$ cat src/rtl/xadc_drp_sched_if.sv
// rtl/xadc_drp_sched_if.sv - signal bundle between the DRP scheduler, the XADC wrapper, the host and result consumers
interface xadc_drp_sched_if;
  logic        eoc;
  logic [4:0]  channel;
  logic        den;
  logic        dwe;
  logic [6:0]  daddr;
  logic [15:0] di;
  logic [15:0] dout;
  logic        drdy;
  logic        host_req;
  logic        host_we;
  logic [6:0]  host_addr;
  logic [15:0] host_wdata;
  logic        host_ack;
  logic [15:0] host_rdata;
  logic        host_err;
  logic [15:0] aux_a_data;
  logic [15:0] aux_b_data;
  logic        sample_vld;
  logic        ovr;

  modport master (
    input  eoc, channel, dout, drdy, host_req, host_we, host_addr, host_wdata,
    output den, dwe, daddr, di, host_ack, host_rdata, host_err,
           aux_a_data, aux_b_data, sample_vld, ovr
  );

  modport slave (
    output eoc, channel, dout, drdy, host_req, host_we, host_addr, host_wdata,
    input  den, dwe, daddr, di, host_ack, host_rdata, host_err,
           aux_a_data, aux_b_data, sample_vld, ovr
  );
endinterface

$ cat src/rtl/xadc_drp_sched.sv
// rtl/xadc_drp_sched.sv - XADC DRP owner arbitrating EOC auto-poll reads against host accesses
// Optional DRDY timeout abort: define XADC_DRP_TIMEOUT_EN.
module xadc_drp_sched #(
  parameter int unsigned STARVE_LIM  = 2,
  parameter int unsigned TIMEOUT_CYC = 64,
  parameter logic [6:0]  AUX_A_ADDR  = 7'h13,
  parameter logic [6:0]  AUX_B_ADDR  = 7'h12
) (
  input  logic             dclk,
  input  logic             reset_n,
  xadc_drp_sched_if.master bus
);
  typedef enum logic [1:0] {S_IDLE, S_ISSUE, S_WAIT, S_DONE} state_t;

  localparam logic [7:0] STARVE_MAX = 8'(STARVE_LIM);

  if (STARVE_LIM > 255 || TIMEOUT_CYC < 1 || TIMEOUT_CYC > 255) begin : g_param_check
    $error("xadc_drp_sched: parameter out of range");
  end

  state_t      state, state_nxt;
  logic        poll_pend;
  logic [6:0]  poll_addr;
  logic        ovr;
  logic [7:0]  starve_cnt;
  logic        cur_host;
  logic        cur_we;
  logic [6:0]  cur_addr;
  logic [15:0] cur_wdata;
  logic        grant_poll, grant_host;
  logic        host_wins;
  logic        drp_done, drp_abort;
  logic        timeout_hit;
  logic        den, dwe;
  logic [6:0]  daddr;
  logic [15:0] di;
  logic        host_ack;
  logic [15:0] host_rdata;
  logic [15:0] aux_a, aux_b;
  logic        sample_vld;

  assign host_wins = bus.host_req && (starve_cnt == STARVE_MAX);
  assign drp_done  = (state == S_WAIT) && bus.drdy;
  assign drp_abort = (state == S_WAIT) && !bus.drdy && timeout_hit;

  always_comb begin
    state_nxt  = state;
    grant_poll = 1'b0;
    grant_host = 1'b0;
    den        = 1'b0;
    dwe        = 1'b0;
    daddr      = 7'h00;
    di         = 16'h0000;
    case (state)
      S_IDLE: begin
        if (poll_pend && !host_wins) begin
          grant_poll = 1'b1;
          state_nxt  = S_ISSUE;
        end else if (bus.host_req) begin
          grant_host = 1'b1;
          state_nxt  = S_ISSUE;
        end
      end
      S_ISSUE: begin
        den       = 1'b1;
        dwe       = cur_we;
        daddr     = cur_addr;
        di        = cur_wdata;
        state_nxt = S_WAIT;
      end
      S_WAIT: begin
        if (drp_done || drp_abort) state_nxt = S_DONE;
      end
      S_DONE:  state_nxt = S_IDLE;
      default: state_nxt = S_IDLE;
    endcase
  end

  always_ff @(posedge dclk or negedge reset_n) begin
    if (!reset_n) begin
      state     <= S_IDLE;
      cur_host  <= 1'b0;
      cur_we    <= 1'b0;
      cur_addr  <= 7'h00;
      cur_wdata <= 16'h0000;
    end else begin
      state <= state_nxt;
      if (grant_poll) begin
        cur_host  <= 1'b0;
        cur_we    <= 1'b0;
        cur_addr  <= poll_addr;
        cur_wdata <= 16'h0000;
      end else if (grant_host) begin
        cur_host  <= 1'b1;
        cur_we    <= bus.host_we;
        cur_addr  <= bus.host_addr;
        cur_wdata <= bus.host_wdata;
      end
    end
  end

  // A fresh EOC in the grant cycle must survive the clear, hence eoc first.
  always_ff @(posedge dclk or negedge reset_n) begin
    if (!reset_n) begin
      poll_pend  <= 1'b0;
      poll_addr  <= 7'h00;
      ovr        <= 1'b0;
      starve_cnt <= 8'h00;
    end else begin
      if (bus.eoc) begin
        poll_pend <= 1'b1;
        poll_addr <= {2'b00, bus.channel};
        if (poll_pend) ovr <= 1'b1;
      end else if (grant_poll) begin
        poll_pend <= 1'b0;
      end
      if (!bus.host_req || grant_host) starve_cnt <= 8'h00;
      else if (grant_poll)             starve_cnt <= starve_cnt + 8'h01;
    end
  end

  always_ff @(posedge dclk or negedge reset_n) begin
    if (!reset_n) begin
      host_ack   <= 1'b0;
      host_rdata <= 16'h0000;
      aux_a      <= 16'h0000;
      aux_b      <= 16'h0000;
      sample_vld <= 1'b0;
    end else begin
      host_ack   <= 1'b0;
      sample_vld <= 1'b0;
      if (drp_done || drp_abort) begin
        if (cur_host) begin
          host_ack   <= 1'b1;
          host_rdata <= (drp_done && !cur_we) ? bus.dout : 16'h0000;
        end else if (drp_done && cur_addr == AUX_A_ADDR) begin
          aux_a      <= bus.dout;
          sample_vld <= 1'b1;
        end else if (drp_done && cur_addr == AUX_B_ADDR) begin
          aux_b      <= bus.dout;
          sample_vld <= 1'b1;
        end
      end
    end
  end

`ifdef XADC_DRP_TIMEOUT_EN
  localparam logic [7:0] TIMEOUT_LAST = 8'(TIMEOUT_CYC - 1);

  logic [7:0] to_cnt;
  logic       host_err;

  // Loaded to 1 in ISSUE so the abort lands exactly TIMEOUT_CYC cycles after DEN.
  always_ff @(posedge dclk or negedge reset_n) begin
    if (!reset_n)              to_cnt <= 8'h00;
    else if (state == S_ISSUE) to_cnt <= 8'h01;
    else if (state == S_WAIT)  to_cnt <= to_cnt + 8'h01;
  end

  assign timeout_hit = (to_cnt >= TIMEOUT_LAST);

  always_ff @(posedge dclk or negedge reset_n) begin
    if (!reset_n)                  host_err <= 1'b0;
    else if (drp_done && cur_host)  host_err <= 1'b0;
    else if (drp_abort && cur_host) host_err <= 1'b1;
  end

  assign bus.host_err = host_err;
`else
  assign timeout_hit  = 1'b0;
  assign bus.host_err = 1'b0;
`endif

  assign bus.den        = den;
  assign bus.dwe        = dwe;
  assign bus.daddr      = daddr;
  assign bus.di         = di;
  assign bus.host_ack   = host_ack;
  assign bus.host_rdata = host_rdata;
  assign bus.aux_a_data = aux_a;
  assign bus.aux_b_data = aux_b;
  assign bus.sample_vld = sample_vld;
  assign bus.ovr        = ovr;
endmodule

$ cat src/flat_wrapper.sv
// flat-port wrapper written by rule: the top's interface ports become plain ports
module xadc_drp_sched_flat 
#(
  parameter int unsigned STARVE_LIM  = 2,
  parameter int unsigned TIMEOUT_CYC = 64,
  parameter logic [6:0]  AUX_A_ADDR  = 7'h13,
  parameter logic [6:0]  AUX_B_ADDR  = 7'h12
)
  (dclk, reset_n, bus_eoc, bus_channel, bus_dout, bus_drdy, bus_host_req, bus_host_we, bus_host_addr, bus_host_wdata, bus_den, bus_dwe, bus_daddr, bus_di, bus_host_ack, bus_host_rdata, bus_host_err, bus_aux_a_data, bus_aux_b_data, bus_sample_vld, bus_ovr);
  xadc_drp_sched_if bus_i ();
  input  logic dclk;
  input  logic reset_n;
  input wire logic [$bits(bus_i.eoc)-1:0] bus_eoc;
  input wire logic [$bits(bus_i.channel)-1:0] bus_channel;
  input wire logic [$bits(bus_i.dout)-1:0] bus_dout;
  input wire logic [$bits(bus_i.drdy)-1:0] bus_drdy;
  input wire logic [$bits(bus_i.host_req)-1:0] bus_host_req;
  input wire logic [$bits(bus_i.host_we)-1:0] bus_host_we;
  input wire logic [$bits(bus_i.host_addr)-1:0] bus_host_addr;
  input wire logic [$bits(bus_i.host_wdata)-1:0] bus_host_wdata;
  output wire logic [$bits(bus_i.den)-1:0] bus_den;
  output wire logic [$bits(bus_i.dwe)-1:0] bus_dwe;
  output wire logic [$bits(bus_i.daddr)-1:0] bus_daddr;
  output wire logic [$bits(bus_i.di)-1:0] bus_di;
  output wire logic [$bits(bus_i.host_ack)-1:0] bus_host_ack;
  output wire logic [$bits(bus_i.host_rdata)-1:0] bus_host_rdata;
  output wire logic [$bits(bus_i.host_err)-1:0] bus_host_err;
  output wire logic [$bits(bus_i.aux_a_data)-1:0] bus_aux_a_data;
  output wire logic [$bits(bus_i.aux_b_data)-1:0] bus_aux_b_data;
  output wire logic [$bits(bus_i.sample_vld)-1:0] bus_sample_vld;
  output wire logic [$bits(bus_i.ovr)-1:0] bus_ovr;
  assign bus_i.eoc = bus_eoc;
  assign bus_i.channel = bus_channel;
  assign bus_i.dout = bus_dout;
  assign bus_i.drdy = bus_drdy;
  assign bus_i.host_req = bus_host_req;
  assign bus_i.host_we = bus_host_we;
  assign bus_i.host_addr = bus_host_addr;
  assign bus_i.host_wdata = bus_host_wdata;
  assign bus_den = bus_i.den;
  assign bus_dwe = bus_i.dwe;
  assign bus_daddr = bus_i.daddr;
  assign bus_di = bus_i.di;
  assign bus_host_ack = bus_i.host_ack;
  assign bus_host_rdata = bus_i.host_rdata;
  assign bus_host_err = bus_i.host_err;
  assign bus_aux_a_data = bus_i.aux_a_data;
  assign bus_aux_b_data = bus_i.aux_b_data;
  assign bus_sample_vld = bus_i.sample_vld;
  assign bus_ovr = bus_i.ovr;
  xadc_drp_sched #(.STARVE_LIM(STARVE_LIM), .TIMEOUT_CYC(TIMEOUT_CYC), .AUX_A_ADDR(AUX_A_ADDR), .AUX_B_ADDR(AUX_B_ADDR)) u_core (.dclk(dclk), .reset_n(reset_n), .bus(bus_i));
endmodule
$ cat config.mk
export PLATFORM = asap7
export DESIGN_NAME = xadc_drp_sched_flat
export DESIGN_NICKNAME = d
export VERILOG_FILES = /design/src/rtl/xadc_drp_sched_if.sv /design/src/rtl/xadc_drp_sched.sv /design/src/flat_wrapper.sv
export SDC_FILE = /design/constraint.sdc
export NUM_CORES = 1
export LEC_CHECK = 0
export ABC_AREA = 1
export BUFFER_PORTS_ARGS = -buffer_cell BUFx2_ASAP7_75t_R
export CORE_ASPECT_RATIO = 1.2
export CORE_MARGIN = 1
export CORE_UTILIZATION = 50
export CORNER = WC
export DETAILED_ROUTE_END_ITERATION = 10
export GPL_ROUTABILITY_DRIVEN = 1
export PLACE_DENSITY = 0.81
export SLEW_MARGIN = 20
export SYNTH_ARGS = -nofsm -noshare
export SYNTH_HDL_FRONTEND = slang
export SYNTH_SLANG_ARGS = --single-unit
export TNS_END_PERCENT = 20
$ cat constraint.sdc
# times in ps, capacitances in fF
create_clock -name dclk -period 610 [get_ports dclk]
set_input_delay 30.5 -clock dclk [delete_from_list [all_inputs] [get_ports dclk]]
set_output_delay 30.5 -clock dclk [all_outputs]
set_load 1 [all_outputs]
$ cat asap7_excerpts/config.mk
# Excerpt of asap7/config.mk
# The design's config.mk overrides what is set with ?=.
export DONT_USE_CELLS          = *x1p*_ASAP7* *xp*_ASAP7*
export DONT_USE_CELLS          += SDF* ICG*
export PLACE_DENSITY ?= 0.60
export MIN_ROUTING_LAYER       ?= M2
export MIN_CLK_ROUTING_LAYER   ?= M4
export MAX_ROUTING_LAYER       ?= M7
$ cat asap7_excerpts/tech.lef
# Excerpt of asap7/lef/asap7_tech_1x_201209.lef
LAYER M2
  TYPE ROUTING ;
  DIRECTION HORIZONTAL ;
  WIDTH 0.018 ;
  PITCH 0.045 0.036 ;
END M2
LAYER M3
  TYPE ROUTING ;
  DIRECTION VERTICAL ;
  PITCH 0.036 ;
  WIDTH 0.018 ;
END M3
LAYER M4
  TYPE ROUTING ;
  DIRECTION HORIZONTAL ;
  PITCH 0.048 ;
  WIDTH 0.024 ;
END M4
LAYER M5
  TYPE ROUTING ;
  DIRECTION VERTICAL ;
  PITCH 0.048 ;
  WIDTH 0.024 ;
END M5
LAYER M6
  TYPE ROUTING ;
  DIRECTION HORIZONTAL ;
  PITCH 0.064 ;
  WIDTH 0.032 ;
END M6
LAYER M7
  TYPE ROUTING ;
  DIRECTION VERTICAL ;
  PITCH 0.064 ;
  WIDTH 0.032 ;
  TYPE ROUTING ;
  DIRECTION VERTICAL ;
END M7
# Excerpt of asap7/lef/asap7sc7p5t_28_R_1x_220121a.lef
SITE asap7sc7p5t
  CLASS CORE ;
  SIZE 0.054 BY 0.270 ;
END asap7sc7p5t
$ cat asap7_excerpts/setRC.tcl
# Excerpt of asap7/setRC.tcl
# kohm/um and fF/um, for estimates until the routed wires are extracted.
set_layer_rc -layer M2 -resistance 4.62311E-02 -capacitance 1.84542E-01
set_layer_rc -layer M3 -resistance 3.63251E-02 -capacitance 1.53955E-01
set_layer_rc -layer M4 -resistance 2.03083E-02 -capacitance 1.89434E-01
set_layer_rc -layer M5 -resistance 1.93005E-02 -capacitance 1.71593E-01
set_layer_rc -layer M6 -resistance 1.18619E-02 -capacitance 1.76146E-01
set_layer_rc -layer M7 -resistance 1.25311E-02 -capacitance 1.47030E-01
set_wire_rc -signal -resistance 3.23151E-02 -capacitance 1.73323E-01
set_wire_rc -clock -resistance 5.13971E-02 -capacitance 1.44549E-01
$ cat asap7_excerpts/cells.lib
/* An excerpt, not the whole library; the values are those that the flow read. It holds, for a
   selection of cell families, the type with the most instances after synthesis (run 1). Some cells
   of the worst setup path after layout (run 1) are included. Some of that path's arcs have their
   delay table, in full. The other tables are samples, cut to their first index points. All files
   have the units and conditions of the first. Other cells, attributes and tables are omitted. */
/* asap7/lib/NLDM/asap7sc7p5t_AO_RVT_SS_nldm_211120.lib.gz */
library (asap7sc7p5t_AO_RVT_SS_nldm_211120) {
  delay_model : table_lookup;
  capacitive_load_unit (1,ff);
  leakage_power_unit : "1pW";
  time_unit : "1ps";
  voltage_unit : "1V";
  nom_temperature : 100;
  nom_voltage : 0.63;
  operating_conditions (PVT_0P63V_100C) {
    process : 1;
    temperature : 100;
    voltage : 0.63;
  }
  cell (AO21x1_ASAP7_75t_R) {
    area : 0.08748;
    leakage_power () {
      value : 1595.57;
    }
    pin (Y) {
      direction : output;
      function : "(A1 * A2) + (B)";
    }
    pin (A1) {
      direction : input;
      capacitance : 0.514506;
    }
    pin (A2) {
      direction : input;
      capacitance : 0.528252;
    }
    pin (B) {
      direction : input;
      capacitance : 0.529141;
    }
  }
}
/* asap7/lib/NLDM/asap7sc7p5t_INVBUF_RVT_SS_nldm_220122.lib.gz */
library (asap7sc7p5t_INVBUF_RVT_SS_nldm_211120) {
  lu_table_template (delay_template_7x7_x1) {
    variable_1 : input_net_transition;
    variable_2 : total_output_net_capacitance;
  }
  power_lut_template (power_template_7x7_x1) {
    variable_1 : input_transition_time;
    variable_2 : total_output_net_capacitance;
  }
  cell (BUFx2_ASAP7_75t_R) {
    area : 0.0729;
    pin (Y) {
      direction : output;
      function : "A";
      timing () {
        related_pin : "A";
        timing_sense : positive_unate;
        timing_type : combinational;
        cell_rise (delay_template_7x7_x1) {
          index_1 ("5, 10, 20, 40, 80, 160, 320");
          index_2 ("1.44, 2.88, 5.76, 11.52, 23.04, 46.08, 92.16");
          values ( \
            "24.4071, 29.7048, 39.3654, 58.0474, 95.0163, 168.819, 316.285", \
            "26.3042, 31.6256, 41.1868, 59.9505, 96.839, 170.67, 318.201", \
            "29.897, 35.1704, 44.8399, 63.53, 100.531, 174.337, 321.807", \
            "36.702, 41.9959, 51.6744, 70.2806, 107.291, 181.112, 328.579", \
            "46.8935, 52.3365, 62.1418, 80.8792, 117.768, 191.583, 339.081", \
            "60.9308, 66.7068, 76.5867, 95.437, 132.318, 205.994, 353.48", \
            "79.8397, 86.3696, 96.8407, 115.442, 152.355, 226.391, 373.977" \
          );
        }
      }
    }
    pin (A) {
      direction : input;
      capacitance : 0.5065;
    }
  }
  cell (INVx1_ASAP7_75t_R) {
    area : 0.04374;
    leakage_power () {
      value : 707.158;
    }
    pin (Y) {
      direction : output;
      function : "!A";
      internal_power () {
        related_pin : "A";
        rise_power (power_template_7x7_x1) {
          index_1 ("5, 10, 20");
          index_2 ("0.72, 1.44, 2.88");
          values ( \
            "0.0958784, 0.0973585, 0.0984107", \
            "0.0931376, 0.0952473, 0.0964876", \
            "0.0899971, 0.0914557, 0.09301" \
          );
        }
      }
    }
    pin (A) {
      direction : input;
      capacitance : 0.578766;
    }
  }
}
/* asap7/lib/NLDM/asap7sc7p5t_SEQ_RVT_SS_nldm_220123.lib */
library (asap7sc7p5t_SEQ_RVT_SS_nldm_220123) {
  lu_table_template (delay_template_7x7) {
    variable_1 : input_net_transition;
    variable_2 : total_output_net_capacitance;
  }
  power_lut_template (passive_power_template_7x1) {
    variable_1 : input_transition_time;
  }
  cell (DFFASRHQNx1_ASAP7_75t_R) {
    area : 0.37908;
    leakage_power () {
      value : 4004.39;
    }
    pin (QN) {
      direction : output;
      function : "IQN";
      timing () {
        related_pin : "CLK";
        timing_sense : non_unate;
        timing_type : rising_edge;
        cell_rise (delay_template_7x7) {
          index_1 ("5, 10, 20, 40, 80, 160, 320");
          index_2 ("0.72, 1.44, 2.88, 5.76, 11.52, 23.04, 46.08");
          values ( \
            "75.4111, 83.5419, 97.0244, 119.339, 158.132, 232.379, 380.235", \
            "77.2531, 85.3986, 98.8772, 121.191, 159.987, 234.236, 382.081", \
            "80.9714, 89.1247, 102.605, 124.919, 163.711, 237.961, 385.814", \
            "87.9139, 96.0466, 109.524, 131.846, 170.7, 245.036, 392.446", \
            "98.813, 106.946, 120.426, 142.748, 181.592, 255.913, 403.476", \
            "114.235, 122.371, 135.837, 158.144, 196.988, 271.286, 418.959", \
            "135.732, 143.872, 157.338, 179.663, 218.5, 292.651, 440.443" \
          );
        }
      }
    }
    pin (CLK) {
      direction : input;
      capacitance : 0.433982;
      internal_power () {
        when : "(!D * !RESETN * !SETN * !QN)";
        rise_power (passive_power_template_7x1) {
          index_1 ("5, 10");
          values ( \
            "0.212268, 0.210696" \
          );
        }
      }
    }
    pin (D) {
      direction : input;
      capacitance : 0.527811;
    }
    pin (RESETN) {
      direction : input;
      capacitance : 0.704025;
    }
    pin (SETN) {
      direction : input;
      capacitance : 1.02641;
    }
    ff (IQN,IQNN) {
      clear : "!SETN";
      clocked_on : "CLK";
      next_state : "!D";
      preset : "!RESETN";
    }
  }
}
/* asap7/lib/NLDM/asap7sc7p5t_SIMPLE_RVT_SS_nldm_211120.lib.gz */
library (asap7sc7p5t_SIMPLE_RVT_SS_nldm_211120) {
  lu_table_template (delay_template_7x7_x1) {
    variable_1 : input_net_transition;
    variable_2 : total_output_net_capacitance;
  }
  cell (NAND2x1_ASAP7_75t_R) {
    area : 0.08748;
    leakage_power () {
      value : 1019.9;
    }
    pin (Y) {
      direction : output;
      function : "(!A) + (!B)";
    }
    pin (A) {
      direction : input;
      capacitance : 0.924899;
    }
    pin (B) {
      direction : input;
      capacitance : 0.924444;
    }
  }
  cell (NAND2x2_ASAP7_75t_R) {
    area : 0.1458;
    pin (Y) {
      direction : output;
      function : "(!A) + (!B)";
      timing () {
        related_pin : "A";
        timing_sense : negative_unate;
        timing_type : combinational;
        cell_fall (delay_template_7x7_x1) {
          index_1 ("5, 10, 20, 40, 80, 160, 320");
          index_2 ("1.44, 2.88, 5.76, 11.52, 23.04, 46.08, 92.16");
          values ( \
            "10.3415, 13.5526, 19.9068, 32.5684, 57.8517, 108.4, 209.45", \
            "11.9197, 15.1628, 21.5337, 34.2076, 59.4961, 110.036, 211.097", \
            "14.4931, 17.9546, 24.353, 37.0428, 62.3355, 112.922, 213.964", \
            "18.0877, 22.2711, 29.5477, 42.3954, 67.8108, 118.334, 219.322", \
            "22.9801, 28.4405, 37.457, 52.4143, 78.4408, 128.846, 230.238", \
            "28.4768, 36.2858, 48.2691, 67.5637, 97.9815, 150.687, 251.594", \
            "33.2281, 44.5056, 62.0532, 88.3491, 127.489, 189.417, 294.918" \
          );
        }
      }
    }
    pin (A) {
      direction : input;
      capacitance : 1.79122;
    }
    pin (B) {
      direction : input;
      capacitance : 1.91095;
    }
  }
  cell (NOR2x1_ASAP7_75t_R) {
    area : 0.08748;
    leakage_power () {
      value : 1352.53;
    }
    pin (Y) {
      direction : output;
      function : "(!A * !B)";
    }
    pin (A) {
      direction : input;
      capacitance : 0.940205;
    }
    pin (B) {
      direction : input;
      capacitance : 0.955654;
    }
  }
}
* Word-level counts from Yosys, hierarchy flattened *
Cells that the tools add are included.

word-level totals
  flip-flop bits (word level) = 92
  input port bits = 50
  output and inout bits = 77
  word-level logic and storage cells = 76

cells by class
  $add $sub $neg = 1
  equality and inequality tests = 8
  muxes and demuxes = 32
  bitwise logic cells = 2
  reduce and logical (&&, ||, !) cells = 19

operators by type and width
  operator                                               count
  2-to-1 mux 16 bit                                      4
  2-to-1 mux 7 bit                                       3
  2-to-1 mux 1 bit                                       19
  2-to-1 mux 8 bit                                       2
  == test 7 x 5 -> 1 bit, second input constant          2
  adder 8 x 1 -> 8 bit, second input constant            1
  == test 8 x 2 -> 1 bit, second input constant          1
  one-hot mux 2 bit (4 select lines)                     1
  logical AND 1 bit                                      6
  2-to-1 mux 2 bit                                       3
  AND reduction 2 bit                                    3
  nonzero test 2 bit                                     3
  == test 2 bit, second input constant                   2
  AND reduction 4 bit                                    1
  zero test 1 bit                                        3
  inequality test 3 x 2 -> 1 bit, second input constant  1
  AND reduction 3 bit                                    1
  == test 2 x 1 -> 1 bit, second input constant          1
  zero test 2 bit                                        1
  inequality test 2 x 1 -> 1 bit, second input constant  1
  inverter 1 bit                                         2
  logical OR 1 bit                                       1

* Longest topological paths before layout *
Gate-level depths: netlist (run 1).

  word-level depth = 8
  depth in mapped cells = 8
  mapped depth without buffers = 7

* Worst setup path after synthesis (run 1) *
No wires, ideal clock.

  kind = register to register
  start = register u_core.state[1]
  end = register u_core.aux_b[3] (netlist: u_core.bus.aux_b_data[3])
  library setup time = 38.0 ps
  arrival time = 351.2 ps
  data required time = 572.0 ps
  setup slack = 220.8 ps
  cell stages (with the launch flop) = 9
  path buffers = 1
  clock period less this slack = 389.2 ps
  cells stage by stage = DFFASRHQNx1 > INVx3 > NAND2x2 > NOR2x2 > AND2x2 > NAND2x2 > BUFx3 > NAND2x1 > OAI21x1

between the ends
  cells in the longest elaborated chain, start to end = 5
  elaborated cells between the ends (all ways) = 6
  classes of those cells = eq/ne: 1; bitwise: 1; reduce/logical: 4

ends and longest elaborated chain
  what                                    line                   text
  from (decl)                             xadc_drp_sched.sv:21   state_t state, state_nxt;
  from (signal assigned)                  xadc_drp_sched.sv:87   state <= state_nxt;
  == test 2 bit *                         xadc_drp_sched.sv:43   assign drp_done = (state == S_WAIT) && bus.drdy;
  logical AND 1 bit *                     xadc_drp_sched.sv:43
  logical AND 1 bit                       xadc_drp_sched.sv:136  end else if (drp_done && cur_addr == AUX_A_ADDR) begin
  inverter 1 bit (no source line)         --
  AND reduction 4 bit (no source line) *  --
  to (signal assigned)                    xadc_drp_sched.sv:140  aux_b <= bus.dout;
  to (decl)                               xadc_drp_sched.sv:39   logic [15:0] aux_a, aux_b;

Every way passes the cells marked *; elsewhere a longest branch is shown, timed or not.
A chain may end at the register's enable or synchronous reset.

* Worst setup path after layout (run 1) *
  start = register u_core.state[1]
  end = register u_core.cur_addr[1]

between the ends
  cells in the longest elaborated chain, start to end = 3
  elaborated cells between the ends (all ways) = 5
  classes of those cells = mux: 3; reduce/logical: 2

ends and longest elaborated chain
  what                                                           line                  text
  zero test 2 bit *                                              xadc_drp_sched.sv:54  case (state)
  2-to-1 mux 1 bit                                               xadc_drp_sched.sv:54
  2-to-1 mux 7 bit / nonzero test 2 bit (equally long branches)  --
  to (signal assigned)                                           xadc_drp_sched.sv:91  cur_addr <= poll_addr;
  to (signal assigned)                                           xadc_drp_sched.sv:96  cur_addr <= bus.host_addr;
  to (decl)                                                      xadc_drp_sched.sv:28  logic [6:0] cur_addr;

Marked as above.

* The excerpt's cells in the synthesized netlist (run 1) *
instances and area
  cell              count  area of all instances (sq um)
  INVx1             109    4.768
  DFFASRHQNx1       92     34.875
  NOR2x1            46     4.024
  AO21x1            41     3.587
  NAND2x1           35     3.062
  BUFx2             7      0.510
  NAND2x2           4      0.583
  other types (20)  122    13.414
  total             456    64.823

* Worst setup path after layout (run 1), arc by arc *
Extracted parasitics: loads include the wires, and delays are computed at the effective capacitance, not at the whole load.

start of the path
  kind = register to register
  clock arrival at the launching flip-flop = 92.1 ps

arc by arc
  cell         arc      edges       wire delay to the input (ps)  slew at the input (ps)  fanout  load (fF)  cell delay (ps)  output arrival (ps)
  DFFASRHQNx1  CLK->QN  rise->rise  0.0                           35.5                    7       6.48       134.9            227.0
  NAND2x2      A->Y     rise->fall  0.5                           113.3                   4       3.35       33.3             260.8
  AO21x1       B->Y     fall->fall  0.2                           40.1                    7       8.95       81.9             342.9
  INVx5        A->Y     fall->rise  0.7                           101.0                   2       1.73       21.4             365.0
  BUFx2        A->Y     rise->rise  0.1                           27.4                    25      31.80      128.9            494.0
  OAI21x1      B->Y     rise->fall  2.9                           243.3                   1       1.05       48.2             545.1
  OAI21x1      A1->Y    fall->rise  0.1                           56.1                    1       0.64       27.0             572.2

at the end point
  arrival time = 572.2 ps
  data required time = 672.8 ps
  setup slack = 100.6 ps

==> results of run 1 <==
synthesized netlist by cell type:
cell type / n / area share (%)
BUFx4f: 1 / 0.18
AND2x2: 10 / 1.3
NOR3x1: 2 / 0.49
BUFx6f: 4 / 0.90
AOI21x1: 2 / 0.36
TIEHIx1: 1 / 0.067
BUFx2: 7 / 0.79
NAND3x1: 2 / 0.49
OAI22x1: 19 / 4.3
NAND2x2: 4 / 0.90
NAND2x1: 35 / 4.7
DFFASRHQNx1: 92 / 54
INVx1: 109 / 7.4
OR3x1: 1 / 0.13
AND4x1: 2 / 0.31
TIELOx1: 1 / 0.067
AND3x1: 29 / 3.9
INVx2: 1 / 0.090
AO21x1: 41 / 5.5
BUFx3: 7 / 0.94
NOR2x1: 46 / 6.2
OAI21x1: 32 / 5.8
INVx5: 1 / 0.16
INVx3: 2 / 0.22
NOR2x2: 2 / 0.45
AND3x2: 1 / 0.16
AND5x1: 2 / 0.36
layout make-up:
class,count,area share [%]
Multi-Input combinational cell,230,26.1
Tie cell,93,4.63
Inverter,113,5.79
Clock inverter,2,0.183
Timing Repair Buffer,228,19.3
Sequential cell,92,39.7
Clock buffer,12,1.29
Tap cell,90,2.99
power breakdown:
part           switching, mW  leakage [nW]  internal, mW
Combinational          0.133           685         0.103
Sequential            0.0266           188         0.182
Clock                 0.0430          20.2        0.0258
Total                  0.202           893         0.311
how the worst max path moves through the flow:
| stage | from | to | cells after the start |
|---|---|---|---|
| 2_1_floorplan | u_core.state[1] | u_core.bus.aux_b_data[3] | 8 |
| 3_3_place_gp | u_core.state[1] | u_core.cur_addr[4] | 6 |
| 3_5_place_dp | u_core.state[1] | u_core.cur_addr[3] | 6 |
| 4_1_cts | u_core.state[1] | u_core.cur_addr[1] | 6 |
| 5_1_grt | u_core.state[1] | bus_daddr[5] | 5 |
| 6_report | u_core.state[1] | u_core.cur_addr[1] | 6 |
logic make-up after synthesis:
logic type,after synthesis
DFF,92
other,2
buffers and inverters,132
AOI/OAI and AO/OA,94
and+or+nand+nor,136
sequential cells by signal, indices dropped and copies added, names as in the netlist, 2 cells and up:
| signal | count |
|---|---|
| u_core.bus.aux_b_data | 16 |
| u_core.state | 2 |
| u_core.starve_cnt | 8 |
| u_core.poll_addr | 5 |
| u_core.bus.host_rdata | 16 |
| u_core.cur_wdata | 16 |
| u_core.cur_addr | 7 |
| u_core.bus.aux_a_data | 16 |
per-layer routing:
layer,global-route usage [%],up-vias,wire length [um]
M1,-,1922,-
M2,20.9,2765,449
M3,20.2,343,706
M4,3.34,76,155
M5,3.47,0,72
M6,0,0,0
M7,0,-,0
through the flow:
stage               hold slack, ps  utilization (%)  instances  worst slack, ps  cell area (um2)
floorplan                     2.25                -        547              221             68.8
global placement              63.3             62.8        746              113             79.1
detailed placement            63.0             63.0        748              103             79.4
CTS                           2.15             69.7        859              101             87.8
global route                  2.62             69.7        860             80.3             87.9
finish                        3.41             69.7        860              101             87.9
worst register-to-register path: cells and delay by family (launching register included):
kind / cells / stage delay (ps)
flip-flops: 1 / 135
AND/OR/NAND/NOR: 1 / 34
AO/OA/AOI/OAI: 3 / 160
buffers and inverters: 2 / 151
cells in the final DEF (no fill, tap or decap):
cell / count
AND5x1: 2
NAND2x2: 4
BUFx4: 10
AND3x1: 29
INVx2: 2
INVx4: 1
AND4x1: 2
NOR2x2: 2
BUFx3: 1
NOR2x1: 46
BUFx2: 226
INVx1: 108
AND3x2: 1
NAND2x1: 35
OR3x1: 1
DFFASRHQNx1: 92
OAI21x1: 32
TIEHIx1: 92
AND2x2: 10
AO21x1: 41
AOI21x1: 2
NAND3x1: 2
INVx3: 3
BUFx10: 1
BUFx6f: 2
NOR3x1: 2
TIELOx1: 1
INVx5: 1
OAI22x1: 19
what timing repair did:
item,4_1_cts,5_1_grt
setup endpoints to repair,0,0
endpoints found under the hold margin,136,3
resized for setup,0,0
hold buffers,97,1
==> summary.md, run 1 <==
| Metric | Value |
|---|---|
| Status | finished clean |
| Yosys warns | 1 |
| Max Freq | approximately 2 GHz |
| Die width | 12.4 um |
| Vert. Die Dim | around 14 um |
| Flops & latches, synth | 92 |
| Remaining Overflow, GRT | 0 |
| Clk root buf | BUFx4 |
| Cells on worst reg2reg path | 6 |
| Fraction of the mapped netlist area in compound gates | approximately 16% |
| Final setup vio count | 0 |
| Postcts setup bufs | 0 |
| Area of the multi-input gates | between 20 and 25 um2 |
| Critical-path cell list | NAND2x2 -> AO21x1 -> INVx5 -> BUFx2 -> OAI21x1 -> OAI21x1 |
| Wire per inst | 1.61 um |
| Maximum vdd ir drop | approximately 0.0032 V |
| Routed Antenna Nets | 0 |
| DRC viols | 0 |
| Core ar. | around 130 um2 |
| CP Max Fanout | 25 |
| Clock sinks | around 90 |
| RR Startpoint | u_core.state[1] |
| Htree depth | 3 |
| Delay-heaviest family, CP | compound AO/OA/AOI/OAI gates |
| Hold_sp | bus_host_req |
| First-pass GRT wire length | 2300 um |
| Max_cap viols | 0 |
| Power, Total | 0.515 mW |
| Max-slew headroom | 23.9% |
| Mapped Cells | around 460 |
| DP HPWL | 995 um |
| Clock Latency Late Sink | ~94 ps |
| Clock buffer depth | 2 |
| Die area | between 150 and 200 um2 |
| Share of cells above drive strength 1 | roughly a third |
| Vias in the first global route | about 5000 |
| Worst Hold End | u_core.starve_cnt[7] |
| Port Buf Inserts | 125 |
| Total Wirelength | around 1400 um |
| Largest family of logic cells by synthesized area | simple AND/OR/NAND/NOR gates |
| Buf/Inv on CP | 2 |
| Reg2reg end | u_core.cur_addr[1] |
| Final Hold Vio Count | 0 |
| Leakage | ~890 nW |
| Setup_tns | 0 ps |
| Routed vias | 5106 |
| Final Skew | between 7 and 8 ps |
| Final Wtd Congestion | roughly 0.54 |
| Area share of xor/xnor cells in the synthesized design | 0% |
| Sequential Area | 34.9 um2 |
| Filler instances | ~600 |
| WP data arrival | between 500 and 600 ps |
| CTS tree | done |
| WHS Path Cells | 4 |
| Final Max Tran Viols | 0 |
| CP Launch Type | flop |
| Pwr dens | 5860 mW/mm2 |
| Critical path's slowest cell | DFFASRHQNx1 |
| Simple-Gate Fraction of Synth Area | 19.5% |
| Vias per cell | a little under 6 |
| Synthesized area | ~65 um2 |
| All-Layer GR Usage | just under 10% |
| Worst R2R Setup Slack | around 100 ps |
| RSZ-0062 raised after global routing | false |
| CP max stage delay | around 130 ps |
| Adder-cell share of the synthesized area | 0% |
| Final #Nets | slightly above 800 |
| Hold crit path type | in2reg |
| Iter 0 DRT Violations | 111 |
| Starting Density | approximately 50% |
| Io pins | 127 |
| Worst Tran Pin Value | ~240 ps |
| Critical Path Most Common Cell | OAI21x1 |
| Worst Setup End Kind | flop |
| Sequential fraction of the synthesis area | 53.8% |
| Mean Syn Cell Area | 0.142 um2 |
| Worst Path Required | between 600 and 700 ps |
| Area delta synth->final | 35.5% |
| Reg clk slew, reported paths | about 39 ps |
| Minimum clock period | between 500 and 600 ps |
| Num CTS Buffers | 9 |
| Fin crit share | between 80% and 90% |
| Yosys cell types | 27 |
| FP Rows | 45 |
| Initial DRT Pass Iterations | 4 |
| Largest net degree at the start of global routing | 64 |
| Ant. Diodes | 0 |
| Setup Crit Path Kind | reg2reg |
(Power assumes the default switching activity.)
==> inputs of run 2 (changes only) <==
Settings changed: ABC_AREA 1 to 0.
Clock period 610 ps to 500 ps, I/O delays scaled along.
==> run 2 against run 1 <==
Critical path type is now reg2out. Worst hold slack better by 2.9 ps. Die area is 4.0% higher. Highest routed layer unchanged. Global-route usage is 0.63 points higher. Critical endpoint is now bus_di[1].
==> summary.md, run 2 <==
| Metric | Value |
|---|---|
| Mean Syn Cell Area | 0.149 um2 (+5.0%) |
| Port Buf Inserts | 125 (unchanged) |
| Ant. Diodes | 0 (unchanged) |
| Mapped Cells | 455 (-0.22%) |
| Setup Crit Path Kind | reg2out |
| Filler instances | 590 (-2.2%) |
| Iter 0 DRT Violations | 165 (+49%) |
| Async set or reset register ratio after synthesis | 100% (unchanged) |
| Clock Latency Late Sink | 97 ps (+3 ps) |
| RR Startpoint | u_core.state[0] |
| Routed Antenna Nets | 0 (unchanged) |
| Vert. Die Dim | 14.8 um (+2.0%) |
| Fin cells | 838 (-2.6%) |
| Reg2reg end | u_core.bus.aux_b_data[12] |
| RSZ-0062 raised after global routing | false |
| Simple-Gate Fraction of Synth Area | 19.9% (+0.40 points) |
| Total Wirelength | 1590 um (+15%) |
| Top cells by count, synth | 92 x DFFASRHQNx1, 72 x INVx1, 33 x OA21x2 |
| Share of cells above drive strength 1 | 42.4% (+8.1 points) |
| Worst Hold End | u_core.bus.host_rdata[9] |
| Hold crit path type | in2reg |
| Remaining Overflow, GRT | 0 (unchanged) |
| WHS Path Cells | 4 (unchanged) |
| Final core utilization | 68.2% (-1.6 points) |
| Flops & latches, synth | 92 (unchanged) |
| Worst R2R Setup Slack | 70 ps (-30 ps) |
| Clock sinks | 92 (unchanged) |
| Final worst slack | 18.7 ps (-81.9 ps) |
| Vias in the first global route | 5158 (+4.2%) |
| Routed M3 length | 854 um (+21%) |
| Status | finished clean |
| Sequential fraction of the synthesis area | 51.4% (-2.4 points) |
| Hold_ws | 6.29 ps (+2.88 ps) |
| Routed vias | 5448 (+6.7%) |
| Vias per cell | 6.50 (+9.5%) |
| Post-route design area | 89.6 um2 (+2.0%) |
| Worst Tran Pin Value | 225 ps (-18.0 ps) |
| Cells on worst reg2reg path | 5 (-1) |
| WP data arrival | 456 ps (-116 ps) |
| Top_reg_cell synth | DFFASRHQNx1 |
| All-Layer GR Usage | 10.4% (+0.63 points) |
| Max_cap viols | 0 (unchanged) |
| Area of the multi-input gates | 25.4 um2 (+11%) |
| Initial DRT Pass Iterations | 4 (unchanged) |
| Largest area contributor in the netlist | DFFASRHQNx1 |
| Wire length on M2 | 488 um (+8.7%) |
| Maximum vdd ir drop | 0.00302 V (-5.2%) |
| DP Worst Slack | 77.7 ps (-25.3 ps) |
| Max-slew headroom | 29.5% (+5.6 points) |
| Die area | 187 um2 (+4.0%) |
| DRC viols | 0 (unchanged) |
| CTS tree | done |
| Yosys cell types | 34 (+26%) |
| Most frequent cells in the layout | 218 x BUFx2, 92 x DFFASRHQNx1, 92 x TIEHIx1 |
| Yosys warns | 1 (unchanged) |
| Wire per inst | 1.90 um (+18%) |
| Num CTS Buffers | 9 (unchanged) |
| Final #Nets | 791 (-3.2%) |
| Top cells by area, synth | DFFASRHQNx1 51%, OR5x1 5.5%, OA21x2 5.0%, INVx1 4.6%, OAI22x1 4.1% |
| Die width | 12.6 um (+2.0%) |
| Io pins | 127 (unchanged) |
| Pwr dens | 7280 mW/mm2 (+24%) |
| CP Max Fanout | 17 (-32%) |
| Setup_tns | 0 ps (unchanged) |
| Cell total after placement | 735 (-1.7%) |
| Fraction of the mapped netlist area in compound gates | 16.3% (+0.40 points) |
| Most common cell in the netlist | DFFASRHQNx1 |
| Sequential Area | 34.9 um2 (unchanged) |
| Htree depth | 3 (unchanged) |
| Fin crit share | a little over nine tenths |
| Area share of xor/xnor cells in the synthesized design | 1.18% (+1.2 points) |
| DP Area | 81.1 um2 (+2.1%) |
| Share of the synthesized area in the top cell type | 51.4% (-2.4 points) |
| Minimum clock period | a little under 500 ps |
| Max Freq | 2.08 GHz |
| Largest family of logic cells by synthesized area | simple AND/OR/NAND/NOR gates |
| Area delta synth->final | 32.0% |
| First-pass GRT wire length | 2490 um (+7.9%) |
| Final Hold Vio Count | 0 (unchanged) |
| Largest net degree at the start of global routing | 51 (-20%) |
| Hold_sp | bus_dout[9] |
| Synthesized area | 67.9 um2 (+4.7%) |
| Worst Setup End Kind | output pin |
| Clk root buf | BUFx4 |
| DP HPWL | 1120 um (+13%) |
| FP Rows | 46 (+2.2%) |
| Reg clk slew, reported paths | 48 ps (+9 ps) |
| Most common cell after layout, fill and taps aside | BUFx2 |
| Worst Path Required | 475 ps (-198 ps) |
| Core ar. | 131 um2 (+4.4%) |
| Power, Total | 0.653 mW (+27%) |
| M4 routed WL | 163 um (+5.2%) |
| Final Skew | 6.74 ps (-0.448 ps) |
| Final Wtd Congestion | 0.596 (+9.8%) |
| Adder-cell share of the synthesized area | 0% (unchanged) |
| CP Launch Type | flop |
| Final setup vio count | 0 (unchanged) |
| Final Max Tran Viols | 0 (unchanged) |
| Leakage | 893 nW (about the same) |
| Clock buffer depth | 2 (unchanged) |
| Postcts setup bufs | 0 (unchanged) |
| Starting Density | 51.7% (+0.19 points) |
-- run 2: cell types whose count changed in the layout (fill, tap and decap cells not counted), sizes merged, moves of 8 or more --
cell,previous run,this run
INV,115,79
OR5,0,32
AO21,41,33
OA21,0,33
OA211,0,8
OAI21,32,3
NOR2,48,23
OR3,1,10
NAND2,39,28
-- run 2: where the power goes --
group	internal [mW]	switching (mW)	total (mW)	leakage, nW
sequential	0.203	0.0320	0.236	190
clock	0.0345	0.0667	0.101	29.5
combinational	0.143	0.172	0.316	673
-- run 2: layer usage --
layer  up-vias  track usage, %  share of wire, %
M1        2008               -                 -
M5           0            4.22               5.3
M3         423            22.9                54
M6           0               0                 0
M7           -               0                 0
M4          98            2.75                10
M2        2919            20.7                31
-- run 2: worst max-delay path: stages (launching register included) --
cell and delay (ps):
DFFASRHQNx1 144, NAND2x1 62, BUFx3 77, NOR2x1 35
BUFx2 39
-- run 2: area by class of cell --
| type | count | share of cell area (%) |
|---|---|---|
| Sequential cell | 92 | 38.9 |
| Timing Repair Buffer | 228 | 19.1 |
| Clock buffer | 9 | 1.02 |
| Tap cell | 92 | 2.99 |
| Multi-Input combinational cell | 243 | 28.3 |
| Tie cell | 93 | 4.54 |
| Inverter | 74 | 3.69 |
| Clock inverter | 7 | 1.40 |
-- run 2: kinds of logic (layout without fill, tap and decap cells) --
kind of cell | Yosys count | after routing
DFF | 92 | 92
buffers and inverters | 118 | 318
AOI/OAI and AO/OA | 100 | 100
xor gates and xnor gates | 5 | 5
other | 2 | 93
and+or+nand+nor | 138 | 138
-- run 2: timing repair --
action                                  in CTS  in global routing
hold buffers                                79                  8
endpoints found under the setup margin       0                  0
endpoints found under the hold margin       95                  8
-- run 2: worst max path at each step --
stage                    startpoint                   endpoint  cells after the start
finish              u_core.state[1]                  bus_di[1]                      4
global placement    u_core.state[1]        u_core.cur_wdata[7]                      5
global route        u_core.state[1]                  bus_di[1]                      4
detailed placement  u_core.state[1]        u_core.cur_wdata[6]                      5
floorplan           u_core.state[0]  u_core.bus.host_rdata[10]                      8
CTS                 u_core.state[1]                 bus_di[15]                      4
==> inputs of run 3 (changes only) <==
Settings changed: RECOVER_POWER from default to 50.
==> run 3 against run 2 <==
Non-clock buffer count did not move. Via count rose by 1.0%. The flow now finishes with violations (max-slew violations). Sequential power barely moved. Flip-flop and latch count did not move. First-iteration DRC count fell by 2.4%. Critical path type unchanged.
==> summary.md, run 3 (synthesized netlist as in run 2, its figures left out) <==
| Metric | Value |
|---|---|
| Status | finished with violations |
| Failing checks | max-slew violations |
| Iter 0 DRT Violations | 161 (-2.4%) |
| Hold crit path type | in2reg |
| DP HPWL | 1120 um (unchanged) |
| Remaining Overflow, GRT | 0 (unchanged) |
| Critical-path cell list | NAND2x1 -> BUFx3 -> NOR2x1 -> BUFx2 |
| Cell total after placement | 735 (unchanged) |
| Io pins | 127 (unchanged) |
| Most frequent cells in the layout | 220 x BUFx2, 92 x DFFASRHQNx1, 92 x TIEHIx1 |
| Buf/Inv on CP | 2 (unchanged) |
| Die area | 187 um2 (unchanged) |
| M4 routed WL | 161 um (-1.2%) |
| Setup_tns | 0 ps (unchanged) |
| Cts hold-fix bufs | 79 (unchanged) |
| Final Max Tran Viols | 51 (+51) |
| Power, Total | 0.653 mW (about the same) |
| Worst Setup End Kind | output pin |
| CP max stage delay | 144 ps (about the same) |
| Final Hold Vio Count | 0 (unchanged) |
| Core ar. | 131 um2 (unchanged) |
| Vias in the first global route | 5158 (unchanged) |
| Cells on worst reg2reg path | 5 (unchanged) |
| Filler instances | 591 (+0.17%) |
| Fin cells | 838 (unchanged) |
| Port Buf Inserts | 125 (unchanged) |
| WP data arrival | 456 ps (about the same) |
| RSZ-0062 raised after global routing | false |
| Max-slew headroom | -4.79% (-34 points) |
| Num CTS Buffers | 9 (unchanged) |
| Clock Latency Late Sink | 97 ps (about the same) |
| Maximum vdd ir drop | 0.00302 V (about the same) |
| Fin crit share | 96.3% (about the same) |
| Critical path's slowest cell | DFFASRHQNx1 |
| Initial DRT Pass Iterations | 4 (unchanged) |
| CP Launch Type | flop |
| Vias per cell | 6.57 (+1.0%) |
| Area delta synth->final | 31.8% |
| Ant. Diodes | 0 (unchanged) |
| Total Wirelength | 1600 um (+0.50%) |
| Worst Path Required | 475 ps (about the same) |
| First-pass GRT wire length | 2490 um (unchanged) |
| Pwr dens | 7290 mW/mm2 (+0.19%) |
| CTS tree | done |
| Leakage | 890 nW (-0.34%) |
| Clk root buf | BUFx4 |
| Final worst slack | 18.5 ps (-0.153 ps) |
| Setup Crit Path Kind | reg2out |
| Share of cells above drive strength 1 | 42.4% (unchanged) |
| Vert. Die Dim | 14.8 um (unchanged) |
| Wire length on M2 | 492 um (+0.82%) |
| Final #Nets | 791 (unchanged) |
| Routed Antenna Nets | 0 (unchanged) |
| DP Worst Slack | 77.7 ps (unchanged) |
| Hold_ws | 6.15 ps (-0.143 ps) |
| DRC viols | 0 (unchanged) |
| Routed vias | 5504 (+1.0%) |
| Delay-heaviest family, CP | flip-flops |
| Minimum clock period | 481 ps (+0.153 ps) |
| Reg clk slew, reported paths | 48 ps (about the same) |
| Wire per inst | 1.91 um (+0.50%) |
| Starting Density | 51.7% (unchanged) |
| Die width | 12.6 um (unchanged) |
| Htree depth | 3 (unchanged) |
| FP Rows | 46 (unchanged) |
| Crit. path cell count | 4 (unchanged) |
| Postcts setup bufs | 0 (unchanged) |
| CP Max Fanout | 17 (unchanged) |
| Max Freq | 2.08 GHz (about the same) |
| Largest net degree at the start of global routing | 51 (unchanged) |
| Worst Tran Pin Value | 335 ps (+110 ps) |
| WHS Path Cells | 4 (unchanged) |
| Routed M3 length | 862 um (+0.94%) |
| Final setup vio count | 0 (unchanged) |
| Most common cell after layout, fill and taps aside | BUFx2 |
| Clock buffer depth | 2 (unchanged) |
| Final Wtd Congestion | 0.596 (unchanged) |
| Final Skew | 7.07 ps (+0.328 ps) |
| All-Layer GR Usage | 10.4% (unchanged) |
| Clock sinks | 92 (unchanged) |
| Max_cap viols | 0 (unchanged) |
[run 3: cell count changes in the layout (fill, tap and decap cells not counted)]
cell / previous run / this run
BUFx2: 218 / 220
BUFx5: 1 / 0
BUFx6f: 5 / 4
[run 3: worst paths after layout]
check | startpoint | end | slack [ps]
setup / recovery | u_core.state[1] | bus_di[1] | 19
hold / removal | bus_dout[14] | u_core.bus.host_rdata[14] | 6
setup reg to reg | u_core.state[1] | u_core.cur_wdata[6] | 69
hold reg to reg | u_core.cur_wdata[11] | u_core.cur_wdata[11] | 86
max in group asynchronous | reset_n | u_core.bus.aux_a_data[2] | 349
min in group asynchronous | reset_n | u_core.cur_addr[0] | 61
[run 3: worst min-delay path: cells and delay by family]
family,cells,cell delay (ps)
buffers and inverters,2,54
AO/OA/AOI/OAI,1,30
AND/OR/NAND/NOR,1,25
[run 3: power breakdown]
| group | internal (mW) | leakage (nW) | switching (mW) |
|---|---|---|---|
| clock | 0.0346 | 29.5 | 0.0669 |
| sequential | 0.203 | 190 | 0.0321 |
| combinational | 0.143 | 670 | 0.172 |
| total | 0.381 | 890 | 0.271 |
[run 3: metal layers]
metal	share of wire (%)	up-vias	global-route usage (%)
M4	10	92	2.75
M7	0	-	0
M2	31	2967	20.7
M5	5.1	0	4.22
M3	54	437	22.9
M1	-	2008	-
M6	0	0	0
[run 3: stage by stage]
step / utilization [%] / instance area (um2)
global placement: 61.3 / 80.6
global route: 68.1 / 89.5
CTS: 67.7 / 89.1
detailed placement: 61.7 / 81.1
finish: 68.1 / 89.5
floorplan: - / 71.9
[run 3: cell type report]
| cell class | instances | area [um2] | area share, % |
|---|---|---|---|
| clock inverter | 7 | 1.25 | 1.40 |
| tap | 92 | 2.68 | 3.00 |
| timing repair buffer | 228 | 17.0 | 19.0 |
| sequential | 92 | 34.9 | 39.0 |
| clock buffer | 9 | 0.919 | 1.03 |
| multi-input combinational | 243 | 25.4 | 28.4 |
| tie | 93 | 4.07 | 4.54 |
| inverter | 74 | 3.31 | 3.70 |
